`config.mk`:
```
export PLATFORM = asap7
export DESIGN_NAME = trng_entropy_sampler
export DESIGN_NICKNAME = d
export VERILOG_FILES = /design/src/rtl/trng_entropy_sampler_pkg.sv /design/src/rtl/trng_entropy_sampler_vn_debias.sv /design/src/rtl/trng_entropy_sampler.sv
export SDC_FILE = /design/constraint.sdc
export NUM_CORES = 1
export LEC_CHECK = 0
export BUFFER_PORTS_ARGS = -buffer_cell BUFx2_ASAP7_75t_R
export CORE_MARGIN = 1
export CORE_UTILIZATION = 60
export CORNER = WC
export DETAILED_ROUTE_END_ITERATION = 8
export HOLD_SLACK_MARGIN = 12.0
export PLACE_DENSITY = 0.83
export SETUP_SLACK_MARGIN = 20.0
export SYNTH_ARGS = -nofsm -noshare
export SYNTH_HDL_FRONTEND = slang
export SYNTH_SLANG_ARGS = --single-unit
```
`constraint.sdc`:
```
# times in ps, capacitances in fF
create_clock -name clk -period 1350 [get_ports clk]
set_input_delay 135 -clock clk [delete_from_list [all_inputs] [get_ports clk]]
set_output_delay 135 -clock clk [all_outputs]
set_load 1 [all_outputs]
```
`src/rtl/trng_entropy_sampler_pkg.sv`:
```
// Shared types and default sizing for the TRNG entropy sampler.
// Latency: n/a (types and constants only).
// Backpressure: n/a.
package trng_pkg;

  // Von Neumann corrector phase: waiting for the first or the second sample of a pair
  typedef enum logic {
    VN_FIRST  = 1'b0,
    VN_SECOND = 1'b1
  } vn_state_e;

  localparam int TRNG_DIV_W     = 8;
  localparam int TRNG_OUT_W     = 8;
  localparam int TRNG_RCT_LIMIT = 32;

endpackage

```
`src/rtl/trng_entropy_sampler_vn_debias.sv`:
```
// Von Neumann debiaser: pairs strobed samples, emits 'a' when the pair differs.
// Latency: bit_out/bit_vld are combinational in the strobe cycle that takes the second sample.
// Backpressure: none; every emitted bit must be consumed in the cycle it is valid.
module trng_vn_debias
  import trng_pkg::*;
(
  input  logic clk,
  input  logic rst,
  input  logic clr,
  input  logic strobe,
  input  logic bit_in,
  output logic bit_out,
  output logic bit_vld
);

  vn_state_e state;
  logic      a;

  // Pair tracking: latch first sample, return to FIRST after the second
  always_ff @(posedge clk) begin
    if (rst || clr) begin
      state <= VN_FIRST;
      a     <= 1'b0;
    end else if (strobe) begin
      if (state == VN_FIRST) begin
        a     <= bit_in;
        state <= VN_SECOND;
      end else begin
        state <= VN_FIRST;
      end
    end
  end

  // A differing pair yields the first sample; equal pairs are discarded
  assign bit_vld = strobe && (state == VN_SECOND) && (a != bit_in);
  assign bit_out = a;

endmodule

```
`src/rtl/trng_entropy_sampler.sv`:
```
// TRNG sampler: sync ring-osc output, sample at div+1 rate, VN debias, pack into OUT_W words.
// Latency: raw_in->s2 2 cycles; completing bit -> out_valid 1 cycle.
// Backpressure: valid/ready; a word completing while the previous is held is dropped (sticky overflow).
// Optional repetition-count health test is built when TRNG_HEALTH_EN is defined.
module trng_entropy_sampler
  import trng_pkg::*;
#(
  parameter int DIV_W     = TRNG_DIV_W,
  parameter int OUT_W     = TRNG_OUT_W,
  parameter int RCT_LIMIT = TRNG_RCT_LIMIT
) (
  input  logic             clk,
  input  logic             rst,
  input  logic             en,
  input  logic             raw_in,
  input  logic [DIV_W-1:0] div,
  output logic [OUT_W-1:0] out_data,
  output logic             out_valid,
  input  logic             out_ready,
  output logic             overflow,
  output logic             health_fail
);

  localparam int CW = (OUT_W > 1) ? $clog2(OUT_W) : 1;

  logic             s1, s2;
  logic [DIV_W-1:0] pcnt, div_q, div_cur;
  logic             strobe;
  logic             vn_bit, vn_vld;
  logic [OUT_W-1:0] sr, word;
  logic [CW-1:0]    bcnt;
  logic             word_done, hf_block, load;

  // Two-flop synchroniser for the asynchronous oscillator output
  always_ff @(posedge clk) begin
    if (rst) begin
      s1 <= 1'b0;
      s2 <= 1'b0;
    end else begin
      s1 <= raw_in;
      s2 <= s1;
    end
  end

  // div is captured at the start of each period so a change only lands at the next wrap
  assign div_cur = (pcnt == '0) ? div : div_q;
  assign strobe  = en && (pcnt == div_cur);

  // Prescaler: count 0..div, held at 0 while disabled
  always_ff @(posedge clk) begin
    if (rst) begin
      pcnt  <= '0;
      div_q <= '0;
    end else begin
      div_q <= div_cur;
      if (!en || strobe) pcnt <= '0;
      else               pcnt <= pcnt + 1'b1;
    end
  end

  trng_vn_debias u_vn (
    .clk     (clk),
    .rst     (rst),
    .clr     (!en),
    .strobe  (strobe),
    .bit_in  (s2),
    .bit_out (vn_bit),
    .bit_vld (vn_vld)
  );

  assign word      = {sr[OUT_W-2:0], vn_bit};
  assign word_done = vn_vld && (bcnt == CW'(OUT_W - 1));
  assign load      = word_done && !hf_block && (!out_valid || out_ready);

  // Shift register and bit count; cleared when sampling is disabled
  always_ff @(posedge clk) begin
    if (rst || !en) begin
      sr   <= '0;
      bcnt <= '0;
    end else if (vn_vld) begin
      sr   <= word;
      bcnt <= word_done ? '0 : bcnt + 1'b1;
    end
  end

  // Output register, handshake and sticky overflow
  always_ff @(posedge clk) begin
    if (rst) begin
      out_data  <= '0;
      out_valid <= 1'b0;
      overflow  <= 1'b0;
    end else begin
      if (load) begin
        out_data  <= word;
        out_valid <= 1'b1;
      end else if (out_valid && out_ready) begin
        out_valid <= 1'b0;
      end
      if (word_done && !hf_block && out_valid && !out_ready) overflow <= 1'b1;
    end
  end

`ifdef TRNG_HEALTH_EN
  localparam logic [7:0] RCT_MAX = 8'(RCT_LIMIT);

  logic [7:0] rct;
  logic [7:0] rct_nxt;
  logic       rct_prev;

  // Zero count marks "no previous sample" after reset or disable
  always_comb begin
    rct_nxt = rct;
    if (rct == 8'd0 || s2 != rct_prev) rct_nxt = 8'd1;
    else if (rct != RCT_MAX)           rct_nxt = rct + 8'd1;
  end

  // Repetition-count test on strobed samples; failure is sticky until reset
  always_ff @(posedge clk) begin
    if (rst) begin
      rct         <= 8'd0;
      rct_prev    <= 1'b0;
      health_fail <= 1'b0;
    end else if (!en) begin
      rct <= 8'd0;
    end else if (strobe) begin
      rct      <= rct_nxt;
      rct_prev <= s2;
      if (rct_nxt == RCT_MAX) health_fail <= 1'b1;
    end
  end

  assign hf_block = health_fail;
`else
  logic unused_cfg;
  assign unused_cfg  = (RCT_LIMIT > 0);
  assign hf_block    = 1'b0;
  assign health_fail = 1'b0;
`endif

endmodule

```
==> results.json, run 1 <==
{
  "start_util": 0.6189,
  "grt_max_degree": 17,
  "die_h_um": 8.910,
  "cts_root_buf": "BUFx2",
  "synth_ff_type": "DFFHQNx1",
  "cts_sinks": 40,
  "drv_cap": 0,
  "crit_top_cell": "OR4x1",
  "rows": 25,
  "htree_levels": 2,
  "rsz0062_at_grt": "false",
  "n_antenna_cell": 0,
  "fillers": 238,
  "drc": 0,
  "ys_seq_area_frac": 0.4071,
  "synth_warnings": 1,
  "grt_pass1_vias": 1719,
  "clk_pin_slew_ps": 57,
  "gp_congestion": 0.5124,
  "ir_drop_uv": 488.0,
  "fin_skew_ps": 8.118,
  "fmax_mhz": 1525,
  "drive_gt1_frac": 0.3524,
  "finalHoldViolCount": 0,
  "tightest_slew_ps": 194.8,
  "avgViaCountPerCell": 6.509,
  "cp_cell_sequence": "AND4x2, AOI21x1, OA21x2, OR4x1, OR4x1, NOR2x1, OA211x2",
  "cts_tree": "built",
  "post-route-min-period_ps": 655.8,
  "nets": 239,
  "slowest_delay_ps": 119,
  "slew_headroom": 0.3912,
  "startpoint_type": "flip-flop",
  "netlist_area_um2": 28.65,
  "ctsHoldBuffers": 0,
  "slew_viol_final": 0,
  "hpwl_um": 314.2,
  "arrival_ps": 717,
  "min_path_type": "reg -> reg",
  "whs_ps": 71.51,
  "synth-adder-area-share": 0,
  "area_growth_pct": 5.953,
  "crit_fanout": 14,
  "ff_latch_area_um2": 11.66,
  "final_cell_mix": "DFFHQNx1, INVx1, BUFx2, NAND2x1, OA211x2",
  "p_leak_nw": 381.0,
  "grt.total_usage": 0.07063,
  "multi_input_area_um2": 12.98,
  "synth_area_per_cell_um2": 0.1291,
  "cts_buffers": 5,
  "clockBufferDepth": 2,
  "timing.final.crit_share": 0.4858,
  "setup_violations": 0,
  "pwr_density_cell_nw_per_um2": 1777,
  "coreArea_um2": 46.29,
  "synth-xor-area-share": 0.02799,
  "worstPathRequired_ps": 1411,
  "synthArstFlopShare": 0,
  "grt_pass1_wl_um": 709,
  "firstDrtPassIters": 3,
  "syn_nets": 235,
  "grt-ovfl-total": 0,
  "drtIter0Drc": 27,
  "post-cts-setup-buffers": 0,
  "synthSimpleGateAreaFrac": 0.2204,
  "synth_cells": 222,
  "path_delay_family": "simple AND/OR/NAND/NOR gates",
  "io_pins": 24,
  "final_common_cell": "DFFHQNx1",
  "preCtsSetupSlack_ps": 707.4,
  "drt-total-wl_um": 419,
  "vias": 1803,
  "status": "completed",
  "wl_per_cell_um": 1.513,
  "ys_types": 31,
  "synth-seq-cells": 40,
  "numPortBuffers": 22,
  "fin_cells": 277,
  "design_area_um2": 30.36,
  "synth_compound_area_frac": 0.2046,
  "dp.cells": 269,
  "synth_comb_area_leader": "simple AND/OR/NAND/NOR gates",
  "antenna_left": 0,
  "die_area_um2": 79.39,
  "cp-end-kind": "flip-flop",
  "clk_latency_ps": 81,
  "crit_type": "reg -> reg",
  "path_buf_inv": 0,
  "postPlaceCellArea_um2": 29.28,
  "cp_slowest_cell": "DFFHQNx1",
  "postLayoutSetupSlackWorst_ps": 694.2,
  "post_cts_resized": 0,
  "die_w_um": 8.910,
  "tns_ps": 0
}
-- synthesized netlist by cell type (2+ instances only) --
master	number	area, um2
INVx1	35	1.531
OA21x2	11	1.123
BUFx2	15	1.094
NAND2x1	15	1.312
AO222x2	2	0.3499
AOI211x1	4	0.6998
AO22x1	2	0.2624
OR3x1	12	1.050
BUFx6f	5	0.7290
OAI21x1	2	0.2333
XNOR2x2	3	0.4811
AO21x1	4	0.3499
NAND3x1	2	0.3208
AND3x1	14	1.225
NOR2x1	4	0.3499
OR4x1	5	0.5103
DFFHQNx1	40	11.66
AND4x2	2	0.2333
AOI21x1	5	0.5832
OR2x2	6	0.5249
OA211x2	15	1.750
BUFx3	4	0.3499
XOR2x2	2	0.3208
AND2x2	6	0.5249
-- stage by stage --
| step | power, mW | utilization |
|---|---|---|
| final | 0.05395 | 0.6557 |
| after global routing | 0.05525 | 0.6557 |
| after CTS | 0.05410 | 0.6557 |
| after detailed placement | 0.03448 | 0.6324 |
| after global placement | 0.03448 | 0.6324 |
| after floorplan | 0.03410 | - |
-- worst paths after layout --
| path | from | end | slack, ps | depth (start not counted) |
|---|---|---|---|---|
| min | s1$_SDFF_PP0_ | s2$_SDFF_PP0_ | 72 | 1 |
| max | pcnt[4]$_SDFF_PP0_ | out_data[6]$_SDFFE_PP0P_ | 694 | 7 |
| min reg2reg | s1$_SDFF_PP0_ | s2$_SDFF_PP0_ | 72 | 1 |
| max reg2reg | pcnt[4]$_SDFF_PP0_ | out_data[6]$_SDFFE_PP0P_ | 694 | 7 |
-- cell families after synthesis --
kind of cell,count (synthesis)
AOI/OAI and AO/OA,48
and+or+nand+nor,68
buffers and inverters,60
DFF,40
xor gates and xnor gates,5
other,1
-- flip-flops by register name, summed over array words and instances (netlist names) --
signal	cells
sr	7
overflow	1
s1	1
u_vn.bit_out	1
pcnt	8
s2	1
out_data	8
div_q	8
u_vn.state	1
out_valid	1
bcnt	3
-- area by class of cell --
type                       instances  area share
timing repair buffer              22     0.05283
inverter                          35     0.05043
multi-input combinational        121      0.4275
clock inverter                     1    0.002402
tap                               50     0.04803
sequential                        40      0.3842
tie                                1    0.001441
clock buffer                       7     0.03314
-- worst reg2reg max path: cells and delay by family (launching register included) --
kind	cells	stage delay, ps
and+or+nand+nor	4	374
DFF	1	119
AOI/OAI and AO/OA	3	143
-- power by group --
group,switching (mW),total [mW],internal (mW),leakage (nW)
clock,0.00914,0.0206,0.0115,19.9
sequential,0.000438,0.0286,0.0280,104
combinational,0.00219,0.00475,0.00231,257
-- layer usage --
layer | GRT usage | wire length [um]
M4 | 0.02361 | 29
M7 | 0 | 0
M2 | 0.1573 | 178
M5 | 0.03736 | 20
M3 | 0.1287 | 190
M6 | 0 | 0
Note: power is estimated with default switching activity, not from simulation.
==> run 2, diff against run 1 <==
Settings changed: CORE_UTILIZATION 60 to 58, PLACE_DENSITY 0.83 to 0.8.
Clock period 1350 ps to 625 ps, I/O delays scaled along.
==> run 2 against run 1 <==
Against the previous run: first-iteration DRC count down 33%; die area up 2.7%; largest power group unchanged; clock power up 46%; wire length up 6.2%; clock-buffer cell count down 1; setup slack worse by 650 ps; global-route usage up 0.11 points.
==> results.json, run 2 (synthesized netlist as in run 1, its figures left out) <==
{
  "drtIter0Drc": 18,
  "n_antenna_cell": 0,
  "whs_ps": 14.19,
  "crit_fanout": 14,
  "p_leak_nw": 390.8,
  "rows": 25,
  "setup_violations": 0,
  "postPlaceCellArea_um2": 29.95,
  "fin_cells": 289,
  "fin_skew_ps": 8.748,
  "post-route-min-period_ps": 585.6,
  "start_util": 0.6093,
  "area_growth_pct": 7.683,
  "die_area_um2": 81.50,
  "grt_pass1_vias": 1730,
  "cts_sinks": 40,
  "nets": 251,
  "slew_viol_final": 0,
  "status": "completed",
  "tns_ps": 0,
  "finalHoldViolCount": 0,
  "cp-end-kind": "flip-flop",
  "cts_tree": "built",
  "clk_pin_slew_ps": 61,
  "antenna_left": 0,
  "final_common_cell": "DFFHQNx1",
  "cts_root_buf": "BUFx2",
  "ff_latch_area_um2": 11.66,
  "worstPathRequired_ps": 682,
  "reg.largest.list": "div_q x8, out_data x8, pcnt x8",
  "die_h_um": 9.028,
  "wl_per_cell_um": 1.540,
  "drc": 0,
  "cts_buffers": 5,
  "clk_latency_ps": 81,
  "min_path_type": "in -> reg",
  "grt_max_degree": 17,
  "gp_congestion": 0.5480,
  "m2Wirelength_um": 175,
  "numPortBuffers": 22,
  "drv_cap": 0,
  "die_w_um": 9.028,
  "htree_levels": 2,
  "avgViaCountPerCell": 6.260,
  "dp.cells": 278,
  "arrival_ps": 642,
  "post_cts_resized": 0,
  "tightest_slew_ps": 130.5,
  "drive_gt1_frac": 0.3808,
  "coreArea_um2": 47.02,
  "fillers": 253,
  "power_mw": 0.1021,
  "design_area_um2": 30.85,
  "ir_drop_uv": 781.6,
  "drt-total-wl_um": 445,
  "multi_input_area_um2": 13.08,
  "fmax_mhz": 1708,
  "crit_type": "reg -> reg",
  "final_cell_mix": "DFFHQNx1, BUFx2, INVx1, NAND2x1, OA211x2",
  "firstDrtPassIters": 2,
  "wl_m3_um": 218,
  "hpwl_um": 332.1,
  "route.m4.wl_um": 29,
  "io_pins": 24,
  "slew_headroom": 0.5920,
  "clockBufferDepth": 2,
  "startpoint_type": "flip-flop",
  "rsz0062_at_grt": "false",
  "grt-ovfl-total": 0,
  "grt_pass1_wl_um": 727,
  "pwr_density_cell_nw_per_um2": 3310,
  "vias": 1809,
  "grt.total_usage": 0.07178,
  "timing.final.crit_share": 0.9370
}
## run 2: cell types whose count changed in the layout (fill, tap and decap cells not counted), sizes merged
cell / change
BUF: +10
AND4: +1
INV: +1
## run 2: path summary, 6_finish.rpt
path,from,end,slack [ps],cells past startpoint
max reg2reg,pcnt[1]$_SDFF_PP0_,overflow$_SDFFE_PP0P_,39,8
max,pcnt[1]$_SDFF_PP0_,overflow$_SDFFE_PP0P_,39,8
min,rst,overflow$_SDFFE_PP0P_,14,2
min reg2reg,s1$_SDFF_PP0_,s2$_SDFF_PP0_,72,1
## run 2: timing repair
item / CTS / global route
setup buffers: 0 / 1
endpoints found under the setup margin: 0 / 1
hold buffers: 1 / 0
endpoints found under the hold margin: 1 / 0
## run 2: area by class of cell
type / count / area share
inverters: 35 / 0.04962
repair buffers: 33 / 0.07845
tie cells: 1 / 0.001418
clock buffers: 6 / 0.01560
flip-flops and latches: 40 / 0.3781
well taps: 50 / 0.04726
clock inverters: 2 / 0.005671
multi-input cells: 122 / 0.4239
## run 2: power by group
| part | total, mW | internal, mW | switching (mW) |
|---|---|---|---|
| Sequential | 0.0614 | 0.0606 | 0.000774 |
| Combinational | 0.0106 | 0.00526 | 0.00504 |
| Clock | 0.0301 | 0.0101 | 0.0200 |
| Total | 0.102 | 0.0760 | 0.0258 |
## run 2: per-layer routing
layer / global-route usage / part of all wire / vias to the layer above
M3: 0.1433 / 0.49 / 73
M4: 0.02500 / 0.065 / 23
M7: 0 / 0 / -
M6: 0 / 0 / 0
M1: - / - / 763
M5: 0.03381 / 0.049 / 0
M2: 0.1483 / 0.39 / 950
## run 2: worst max-delay path, stage by stage (launching register included)
cell	delay, ps
DFFHQNx1	92
AND4x2	98
AOI211x1	46
AO21x1	44
OR4x1	59
OR4x1	88
BUFx3	53
OR4x1	60
AOI21x1	19
## run 2: per-stage QoR
step | worst slack [ps] | utilization
5_1_grt | 20.15 | 0.6561
2_1_floorplan | 28.58 | -
4_1_cts | 33.61 | 0.6524
3_5_place_dp | 44.94 | 0.6369
6_report | 39.36 | 0.6561
3_3_place_gp | 51.86 | 0.6369
==> run 3, diff against run 2 <==
Settings changed: RECOVER_POWER set to 25, SYNTH_HIERARCHICAL set to 1, SYNTH_MINIMUM_KEEP_SIZE set to 0.
==> run 3 against run 2 <==
Against the previous run: the run now ends with negative setup slack unresolved; highest routed layer unchanged; worst hold slack improved by 2.5 ps; via count rose by 14%; register-to-register slack lost 48 ps; synthesized cell count is 4.1% higher; largest cell class unchanged; critical path depth increased by 4.
==> results.json, run 3 <==
{
  "drtIter0Drc": 50,
  "yosys.cell_count.top_type": "DFFHQNx1",
  "min_path_type": "in -> reg",
  "p_leak_nw": 458.7,
  "clockBufferDepth": 2,
  "post-route-min-period_ps": 634.1,
  "pwr_density_cell_nw_per_um2": 3473,
  "grt_pass1_wl_um": 815,
  "final_cell_mix": "BUFx2, DFFHQNx1, INVx1, OA211x2",
  "slowest_delay_ps": 103,
  "ys_seq_area_frac": 0.3972,
  "netlist_area_um2": 29.36,
  "synth_cells": 231,
  "io_pins": 24,
  "drt-total-wl_um": 505,
  "postPlaceCellArea_um2": 31.84,
  "startpoint_type": "flip-flop",
  "slew_headroom": 0.5564,
  "dp.cells": 299,
  "wl_per_cell_um": 1.598,
  "area_growth_pct": 14.80,
  "arrival_ps": 719,
  "violations": "negative setup slack",
  "htree_levels": 2,
  "worstPathRequired_ps": 710,
  "synthSimpleGateAreaFrac": 0.1956,
  "cp_slowest_cell": "DFFHQNx1",
  "nets": 276,
  "avgViaCountPerCell": 6.554,
  "postLayoutSetupSlackWorst_ps": -9.133,
  "cts_sinks": 40,
  "netlist_top_cells_count": "DFFHQNx1, INVx1, OA211x2, BUFx2, NAND2x1",
  "synth_ff_type": "DFFHQNx1",
  "n_antenna_cell": 0,
  "tns_ps": -59.16,
  "synth_largest_area_cell": "DFFHQNx1",
  "setup_violations": 9,
  "status": "finished with violations",
  "grt_pass1_vias": 1856,
  "cts_root_buf": "BUFx2",
  "reg.largest.list": "div_q x8, out_data x8, pcnt x8",
  "ir_drop_uv": 1589,
  "design_area_um2": 33.71,
  "fillers": 253,
  "drc": 0,
  "clk_pin_slew_ps": 65,
  "slew_viol_final": 0,
  "drv_cap": 0,
  "synth-seq-cells": 40,
  "synth_warnings": 33,
  "crit_type": "reg -> reg",
  "timing.final.crit_share": 1.015,
  "drive_gt1_frac": 0.4659,
  "firstDrtPassIters": 4,
  "synth-adder-area-share": 0,
  "syn_nets": 244,
  "fmax_mhz": 1577,
  "synthArstFlopShare": 0,
  "rsz0062_at_grt": "true",
  "synth_area_leaders": "DFFHQNx1, OA211x2, BUFx2",
  "gp_congestion": 0.5098,
  "fin_cells": 316,
  "grt.total_usage": 0.07943,
  "synth-xor-area-share": 0.03923,
  "synth_compound_area_frac": 0.2155,
  "synth_comb_area_leader": "compound AO/OA/AOI/OAI gates",
  "final_core_util": 0.6788,
  "clk_latency_ps": 84,
  "die_w_um": 9.115,
  "grt_max_degree": 19,
  "power_mw": 0.1171,
  "cp_cell_sequence": "AND4x2, BUFx3, AOI21x1, OA21x2, OR5x1, NOR3x2, AND3x4, INVx4, OR4x1, BUFx6f, OR3x1, OA211x2",
  "crit_fanout": 11,
  "final_common_cell": "BUFx2",
  "path_buf_inv": 3,
  "die_area_um2": 83.08,
  "tightest_slew_ps": 142.0,
  "coreArea_um2": 49.66,
  "rows": 26,
  "start_util": 0.5913,
  "fin_skew_ps": 8.828,
  "vias": 2071,
  "die_h_um": 9.115,
  "path_delay_family": "simple AND/OR/NAND/NOR gates",
  "synth_top_area_frac": 0.3972,
  "ys_types": 29,
  "numPortBuffers": 22,
  "cp-end-kind": "flip-flop",
  "finalHoldViolCount": 0,
  "synth_area_per_cell_um2": 0.1271,
  "cts_tree": "built",
  "grt-ovfl-total": 0,
  "antenna_left": 0,
  "hpwl_um": 352.1,
  "cts_buffers": 5
}
[run 3: final timing paths]
| path | startpoint | to | slack (ps) | depth (start not counted) |
|---|---|---|---|---|
| worst min register to register | s1$_SDFF_PP0_ | s2$_SDFF_PP0_ | 65 | 1 |
| worst max register to register | pcnt[1]$_SDFF_PP0_ | out_data[4]$_SDFFE_PP0P_ | -9 | 12 |
| worst min-delay path | rst | u_vn/bit_out$_SDFFE_PP0P_ | 17 | 3 |
| worst max-delay path | pcnt[1]$_SDFF_PP0_ | out_data[4]$_SDFFE_PP0P_ | -9 | 12 |
[run 3: kinds of logic (layout without fill, tap and decap cells)]
group,Yosys count,after routing
buffers and inverters,66,96
and+or+nand+nor,63,66
AOI/OAI and AO/OA,54,54
DFF,40,40
xor gates and xnor gates,7,7
other,1,1
[run 3: area by class of cell]
| cell class | instances | area (um2) | area share |
|---|---|---|---|
| clock buffers | 6 | 0.8019 | 0.02379 |
| clock inverters | 2 | 0.1895 | 0.005623 |
| inverters | 34 | 1.531 | 0.04542 |
| multi-input cells | 127 | 13.94 | 0.4135 |
| flip-flops and latches | 40 | 11.66 | 0.3460 |
| well taps | 52 | 1.516 | 0.04498 |
| tie cells | 1 | 0.04374 | 0.001298 |
| repair buffers | 54 | 4.024 | 0.1194 |
[run 3: routing by layer]
| layer | GRT usage | up-vias | routed length, um |
|---|---|---|---|
| M7 | 0 | - | 0 |
| M6 | 0 | 0 | 0 |
| M5 | 0.02846 | 0 | 21 |
| M4 | 0.02980 | 24 | 56 |
| M3 | 0.1361 | 142 | 224 |
| M2 | 0.1960 | 1086 | 203 |
| M1 | - | 819 | - |
[run 3: timing repair]
item                                    4_1_cts  5_1_grt
setup buffers                                 2        0
resized for setup                             2        2
endpoints found under the setup margin       10       11
endpoints found under the hold margin         7        2
hold buffers                                  3        1
gates cloned                                  3        0
pin swaps                                     5        6
[run 3: report_power, final]
group | internal [mW] | switching [mW] | total [mW] | leakage (nW)
Clock | 0.0206 | 0.0219 | 0.0425 | 17.8
Combinational | 0.00661 | 0.00604 | 0.0130 | 337
Sequential | 0.0605 | 0.000922 | 0.0616 | 104
Total | 0.0878 | 0.0289 | 0.117 | 459
[run 3: worst min-delay path: cells and delay by family]
| family | cells | cell delay, ps |
|---|---|---|
| AOI/OAI and AO/OA | 1 | 26 |
| and+or+nand+nor | 1 | 19 |
| buffers and inverters | 1 | 24 |
[run 3: metrics by stage]
stage	worst slack [ps]	hold slack, ps
after floorplan	-77.03	71.58
after global placement	-2.170	73.23
after detailed placement	-11.59	74.03
after CTS	-6.023	13.90
after global routing	-19.07	15.81
final	-9.133	16.68
